===== config.mk =====
export PLATFORM = ihp-sg13g2
export DESIGN_NAME = decode_regfile
export DESIGN_NICKNAME = d
export VERILOG_FILES = /design/src/rtl/decode_regfile.sv
export SDC_FILE = /design/constraint.sdc
export NUM_CORES = 1
export LEC_CHECK = 0
export ABC_AREA = 1
export BUFFER_PORTS_ARGS = -buffer_cell sg13g2_buf_4
export CAP_MARGIN = 40
export CELL_PAD_IN_SITES_DETAIL_PLACEMENT = 1
export CELL_PAD_IN_SITES_GLOBAL_PLACEMENT = 1
export CORE_ASPECT_RATIO = 0.9
export CORE_UTILIZATION = 43
export CTS_BUF_LIST = sg13g2_buf_4
export DETAILED_ROUTE_END_ITERATION = 7
export PLACE_DENSITY = 0.83
export SYNTH_ARGS = -nofsm -noshare
export SYNTH_HDL_FRONTEND = slang
export SYNTH_SLANG_ARGS = --single-unit

===== constraint.sdc =====
create_clock -name Clk -period 3.5 [get_ports Clk]
set_input_delay 0 -clock Clk [delete_from_list [all_inputs] [get_ports Clk]]
set_output_delay 0 -clock Clk [all_outputs]
set_load 0.005 [all_outputs]

===== src/rtl/decode_regfile.sv =====
// Decode / register-read stage feeding the ALU.
// Decodes 16-bit instructions, reads an 8 x DW register file with writeback
// bypass, tracks in-flight destinations in a busy scoreboard and presents the
// operands through a one-entry output register.
//
// Handshake: In_Valid/In_Ready and Out_Valid/Out_Ready follow strict
// valid/ready rules. A transfer happens on a rising edge where both are high.
// A producer never drops valid or changes data before the transfer. In_Ready
// may depend on In_Valid (hazard stall), but Out_Valid never depends on
// Out_Ready. While Out_Valid && !Out_Ready every output field holds steady.
module decode_regfile #(
  parameter int DW       = 16,
  parameter int STALL_CW = 16
) (
  input  logic                Clk,
  input  logic                Rst,
  input  logic                In_Valid,
  output logic                In_Ready,
  input  logic [15:0]         Instr,
  output logic                Out_Valid,
  input  logic                Out_Ready,
  output logic [1:0]          Cond,
  output logic [3:0]          Op_C,
  output logic [2:0]          Dest_Addr,
  output logic [DW-1:0]       Reg1,
  output logic [DW-1:0]       Reg2,
  output logic [6:0]          Ld_Sh,
  input  logic                Wb_Valid,
  input  logic                Wb_We,
  input  logic [2:0]          Wb_Addr,
  input  logic [DW-1:0]       Wb_Data,
  output logic [STALL_CW-1:0] Stall_Cnt,
  output logic [7:0]          Busy
);

  logic [DW-1:0] rf [8];
  logic [7:0]    busy;
  logic [3:0]    op;
  logic [2:0]    rd;
  logic [2:0]    rs1;
  logic [2:0]    rs2;
  logic          reads_rs1;
  logic          reads_rs2;
  logic          writes_rd;
  logic [7:0]    wb_clr;
  logic [7:0]    busy_eff;
  logic          stall;
  logic          accept;
  logic [DW-1:0] rd1_val;
  logic [DW-1:0] rd2_val;

  assign op   = Instr[13:10];
  assign rd   = Instr[9:7];
  assign rs1  = Instr[6:4];
  assign rs2  = Instr[3:1];
  assign Busy = busy;

  // Operand-class decode and hazard / handshake evaluation
  always_comb begin
    writes_rd = (op <= 4'd10);
    reads_rs2 = (op <= 4'd5) || (op == 4'd11);
    reads_rs1 = reads_rs2 || ((op >= 4'd7) && (op <= 4'd10));
    // A retiring producer frees its register in the same cycle
    wb_clr    = Wb_Valid ? (8'b1 << Wb_Addr) : 8'b0;
    busy_eff  = busy & ~wb_clr;
    stall     = In_Valid && ((reads_rs1 && busy_eff[rs1]) ||
                             (reads_rs2 && busy_eff[rs2]) ||
                             (writes_rd && busy_eff[rd]));
    In_Ready  = !stall && (!Out_Valid || Out_Ready);
    accept    = In_Valid && In_Ready;
  end

  // Register-file read with same-cycle writeback bypass
  always_comb begin
    rd1_val = rf[rs1];
    rd2_val = rf[rs2];
    if (Wb_Valid && Wb_We && (Wb_Addr == rs1)) rd1_val = Wb_Data;
    if (Wb_Valid && Wb_We && (Wb_Addr == rs2)) rd2_val = Wb_Data;
  end

  // Register-file writes from writeback; R0 is an ordinary register
  always_ff @(posedge Clk or posedge Rst) begin
    if (Rst) begin
      for (int i = 0; i < 8; i++) rf[i] <= '0;
    end else if (Wb_Valid && Wb_We) begin
      rf[Wb_Addr] <= Wb_Data;
    end
  end

  // Scoreboard: clear on retire, set on accepting a writer (set wins)
  always_ff @(posedge Clk or posedge Rst) begin
    if (Rst) begin
      busy <= '0;
    end else if (accept && writes_rd) begin
      busy <= busy_eff | (8'b1 << rd);
    end else begin
      busy <= busy_eff;
    end
  end

  // Output register: load on accept, drain on consume, otherwise hold
  always_ff @(posedge Clk or posedge Rst) begin
    if (Rst) begin
      Out_Valid <= 1'b0;
      Cond      <= '0;
      Op_C      <= '0;
      Dest_Addr <= '0;
      Reg1      <= '0;
      Reg2      <= '0;
      Ld_Sh     <= '0;
    end else if (accept) begin
      Out_Valid <= 1'b1;
      Cond      <= Instr[15:14];
      Op_C      <= op;
      Dest_Addr <= rd;
      Reg1      <= rd1_val;
      Reg2      <= rd2_val;
      Ld_Sh     <= Instr[6:0];
    end else if (Out_Valid && Out_Ready) begin
      Out_Valid <= 1'b0;
    end
  end

  // Saturating count of cycles lost to hazards
  always_ff @(posedge Clk or posedge Rst) begin
    if (Rst) begin
      Stall_Cnt <= '0;
    end else if (stall && (Stall_Cnt != {STALL_CW{1'b1}})) begin
      Stall_Cnt <= Stall_Cnt + 1'b1;
    end
  end

endmodule


# --- Word-level counts from Yosys, hierarchy flattened ---
# Cells that the tools add are included.
word_totals:
  reg_bits: 201
  inputBits: 41
  word_cells: 83
op_classes:
  add_sub_neg: 1
  n_lt_le_gt_ge: 10
  n_eq_ne: 4
  shift: 2
  mux: 21
  bitwise_logic: 6
  reduce_logical: 22
op_table:
  columns: ["cell", "n"]
  rows:
  - ["bitwise mux 128 bit", 1]
  - ["two-way mux 16 bit", 7]
  - ["binary-select mux 16 bit (select 3 bit)", 2]
  - ["demux 16 bit (select 3 bit)", 1]
  - ["adder 16 x 1 -> 16 bit, second input constant", 1]
  - ["two-way mux 8 bit", 2]
  - ["!= test 16 bit, second input constant", 1]
  - ["<< shifter 1 x 3 -> 8 bit, first input constant", 2]
  - ["logical AND 1 bit", 14]
  - ["greater-or-equal comparator 4 bit, second input constant", 3]
  - ["< comparator 3 x 4 -> 1 bit, second input constant", 3]
  - ["NOT 3 -> 4 bit", 3]
  - ["binary-select mux 1 bit (select 3 bit)", 3]
  - ["AND 8 bit", 1]
  - ["NOT 8 bit", 1]
  - ["bitwise OR 8 bit", 1]
  - ["equality test 3 bit", 2]
  - ["logical OR 1 bit", 5]
  - ["two-way mux 1 bit", 5]
  - ["equality test 4 bit, second input constant", 1]
  - ["greater-or-equal comparator 4 x 3 -> 1 bit, second input constant", 1]
  - ["<= comparator 4 x 3 -> 1 bit, second input constant", 1]
  - ["<= comparator 4 bit, second input constant", 1]
  - ["< comparator 4 x 1 -> 1 bit, second input constant", 1]
  - ["2 further kinds", 3]

# --- Depth between registers and ports, before layout ---
depth:
  word_depth: 15
  mapped_depth: 17

# --- Worst setup path after synthesis ---
# Ideal clock, no wire load.
synth_timing:
  path_type: "register to register"
  from: "register Stall_Cnt[0]"
  to: "register Stall_Cnt[4]"
  arrival_ns: 1.533
  required_time_ns: 3.381
  setup_slack_ns: 1.848
  path_stages_with_launch: 13
  path_cell_list: "dfrbpq_1 nand2_2 nor3_2 nand4_1 nor3_2 nand4_1 nor3_2 nand3_1 buf_4 nand2_2 buf_8 nand2_2 nand2_2"
synth_between:
  elab_chain_len: 2
synth_rtl:
  columns: ["element", "line_no", "rtl"]
  rows:
  - ["from (decl)", "32", "output logic [STALL_CW-1:0] Stall_Cnt,"]
  - ["from (signal assigned)", "129", "Stall_Cnt <= Stall_Cnt + 1'b1;"]
  - ["branches (longest 2 deep; another with adder 16 x 1 -> 16 bit)", null, null]
# Parallel ways; which one is timed is not known.
# A chain may end at the register's enable or synchronous reset.

# --- Final worst setup path ---
layout_timing:
  from: "register Stall_Cnt[0]"
  to: "register Stall_Cnt[1]"
# The elaborated chain is that of the path after synthesis.

==> results by group <==
Global route
  – Global Route Usage Sum: 0.105
  – Initial antenna violation count: 0
  – Largest net degree at the start of global routing: 9
  – Grt ovf: 0
  – Vias in the first global route: 11228
  – First-pass GRT wire length: 78.5 mm

Placement
  – Buffers on Ports: 114
  – Routability cong.: 0.476
  – Pre-CTS setup slack: 1130 ps
  – DP HPWL: 38.5 mm

STA
  – Endpoints failing setup: 0
  – Post-layout min period: 2410 ps
  – Worst-margin pin slew: 579 ps
  – Worst clock skew: 26.1 ps
  – Max-fanout violation count: 0
  – RSZ-0062 raised after global routing: no
  – Final Max Tran Viols: 0
  – Tcrit/Tclk final: 0.688
  – Max_slew headroom: 0.769
  – Max Clock Freq: 415 MHz
  – Final worst slack: 1090 ps
  – Setup TNS: 0 ps
  – Fin. Hold Viols: 0

Yosys
  – Synth Warn #: 1
  – Post-synthesis sequential area ratio: 0.495
  – Mapped Nets: 1446
  – Number of library cell types mapped by synthesis: 26
  – Synthesized netlist cell count: 1405
  – Number of synthesized register bits: 201
  – Mean post-synth cell area: 14.2 um2
  – Post-synthesis cell area: 0.0199 mm2

Routing
  – Drc violations: 0
  – Via count: 10885
  – Initial DRC Count: 765
  – Final ANT Viol Nets: 0
  – Detail-routed via count per cell: 6.45
  – 1st-pass router iterations: 5
  – WL per Instance: 29.8 um
  – Final wirelength: 50.3 mm

Clocking
  – CTS root buffer: buf_4
  – Htree depth: 3
  – Clock slew at reported path FFs: 50 ps
  – CTS Buf Count: 45
  – Clock latency on the worst-skew pair: 390 ps
  – Cts repair resizes: 0
  – CTS tree: done
  – Longest Clk Path Bufs: 3
  – TritonCTS Sinks: 201

Floorplan
  – Well Taps: 0
  – Io pins: 115
  – Die area: 0.0626 mm2
  – Chip width: 262 um
  – Initial core utilization: 0.440
  – Die H: 239 um
  – Core area: 0.0453 mm2
  – FP Rows: 53

Finish
  – Area Growth Syn to Fin: 17.3%
  – Diodes inserted: 0
  – Share of layout cells above drive strength 1: 0.116
  – # nets final: 1706
  – Commonest non-fill, non-tap cell in the layout: nand2_1
  – Most frequent cells in the layout: nand2_1 (347), o21ai_1 (257), dfrbpq_1 (201), buf_1 (176), buf_4 (163)

Hold path
  – Worst hold path type: primary input to flip-flop
  – Hold depth: 5
  – Hold worst-path end: Busy[3]
  – Beginning of the worst hold path: Wb_Addr[2]

Setup path
  – Worst-path fanout max: 8
  – Worst EP required: 3750 ps
  – Worst R2R Setup Slack: 1090 ps
  – Reg-to-reg startpoint: Stall_Cnt[0]
  – Crit path arrival time: 2660 ps
  – Critical path capture point type: flip-flop
  – Critical Path Source: Stall_Cnt[0]
  – RR Endpoint: Stall_Cnt[1]
  – Reg2Reg Depth: 12
  – Worst setup path class: flip-flop to flip-flop
  – CP Launch Type: flip-flop

Pwr
  – Max IR drop VDD: 3.73 mV
  – PD cells: 275 mW/mm2
  – Leak: 1310 nW
  – Total Power Consumption: 6.42 mW

Run
  – Max-Cap Viols: 0

Run status
  – Status: complete, no violations
==> critical path, stage by stage, from the launching register on <==
cell and delay (ps):
dfrbpq_1 250, nand2_2 90, nor3_2 140, nand4_1 250, nor3_2 180, nand4_1 250, nor3_2 170, nand3_1 320
nand2_2 130, buf_1 190, buf_1 200, nand2_2 80, nand2_2 30
==> timing repair <==
item,CTS,global route
hold endpoints to repair,63,1
setup endpoints to repair,0,0
hold buffers,32,1
setup buffers,0,0
==> cell families (layout without fill, tap and decap cells) <==
logic type / Yosys count / count (layout) / share of synthesized area
XOR/XNOR: 13 / 13 / 0.00948
AND/OR/NAND/NOR: 515 / 515 / 0.203
multiplexers: 11 / 11 / 0.0100
flip-flops: 201 / 201 / 0.495
AO/OA/AOI/OAI: 430 / 430 / 0.206
buffers and inverters: 235 / 517 / 0.0770
==> synthesized netlist by cell type <==
cell / n / area, um2
and2_1: 1 / 9.07
nand2b_1: 11 / 99.8
nor3_1: 12 / 109
buf_2: 8 / 72.6
nor2_1: 42 / 305
inv_1: 124 / 675
a21o_1: 7 / 88.9
nor2_2: 1 / 10.9
nand2_2: 22 / 240
a21oi_1: 110 / 998
xor2_1: 5 / 72.6
mux2_1: 11 / 200
buf_4: 3 / 43.5
a221oi_1: 20 / 290
xnor2_1: 8 / 116
buf_8: 1 / 23.6
a22oi_1: 36 / 391
nand2_1: 347 / 2520
nand3b_1: 1 / 12.7
nor2b_1: 4 / 36.3
o21ai_1: 257 / 2330
nor3_2: 3 / 49.0
buf_1: 99 / 719
nand3_1: 68 / 617
nand4_1: 3 / 32.7
dfrbpq_1: 201 / 9850
==> power breakdown <==
part	total [mW]	internal (mW)	switching, mW
clock network	1.12	0.534	0.589
logic	1.23	0.587	0.641
registers	4.07	3.81	0.252
==> metrics by stage <==
| step | cell area (um2) | std cells | util | hold slack, ps |
|---|---|---|---|---|
| 6_report | 23400 | 1687 | 0.516 | 19.9 |
| 5_1_grt | 23400 | 1687 | 0.516 | 2.90 |
| 4_1_cts | 23300 | 1686 | 0.515 | 1.91 |
| 3_5_place_dp | 22000 | 1585 | 0.486 | 191 |
| 3_3_place_gp | 22000 | 1585 | 0.486 | 177 |
| 2_1_floorplan | 19900 | 1405 | - | 110 |
==> how the worst max path moves through the flow <==
stage | depth (start not counted) | end | slack (ps)
finish | 12 | Stall_Cnt[1] | 1090
global route | 12 | Stall_Cnt[1] | 790
CTS | 12 | Stall_Cnt[1] | 1110
detailed placement | 12 | Stall_Cnt[1] | 1130
global placement | 12 | Stall_Cnt[0] | 1250
floorplan | 1 | Busy[0] | 1560
==> layout make-up <==
class	instances	area [um2]
Inverter	124	677
Sequential cell	201	9850
Multi-Input combinational cell	969	8530
Clock inverter	20	118
Timing Repair Buffer	324	3480
Fill cell	3244	21900
Clock buffer	49	711
==> layer usage <==
metal,routed length [um],part of all wire,up-vias,global-route usage
Metal1,-,-,5385,-
Metal2,26600,0.53,5225,0.268
Metal3,21900,0.43,273,0.163
Metal4,1900,0.038,2,0.00206
Metal5,3,0.000060,-,0
==> registers in the layout, summed over array words and instances (netlist names) <==
name / count
Out_Valid: 1
Stall_Cnt: 16
Reg1: 16
Op_C: 4
Reg2: 16
Ld_Sh: 7
Dest_Addr: 3
rf: 128
Busy: 8
Cond: 2
No activity file was read; power rests on OpenSTA's default activity.
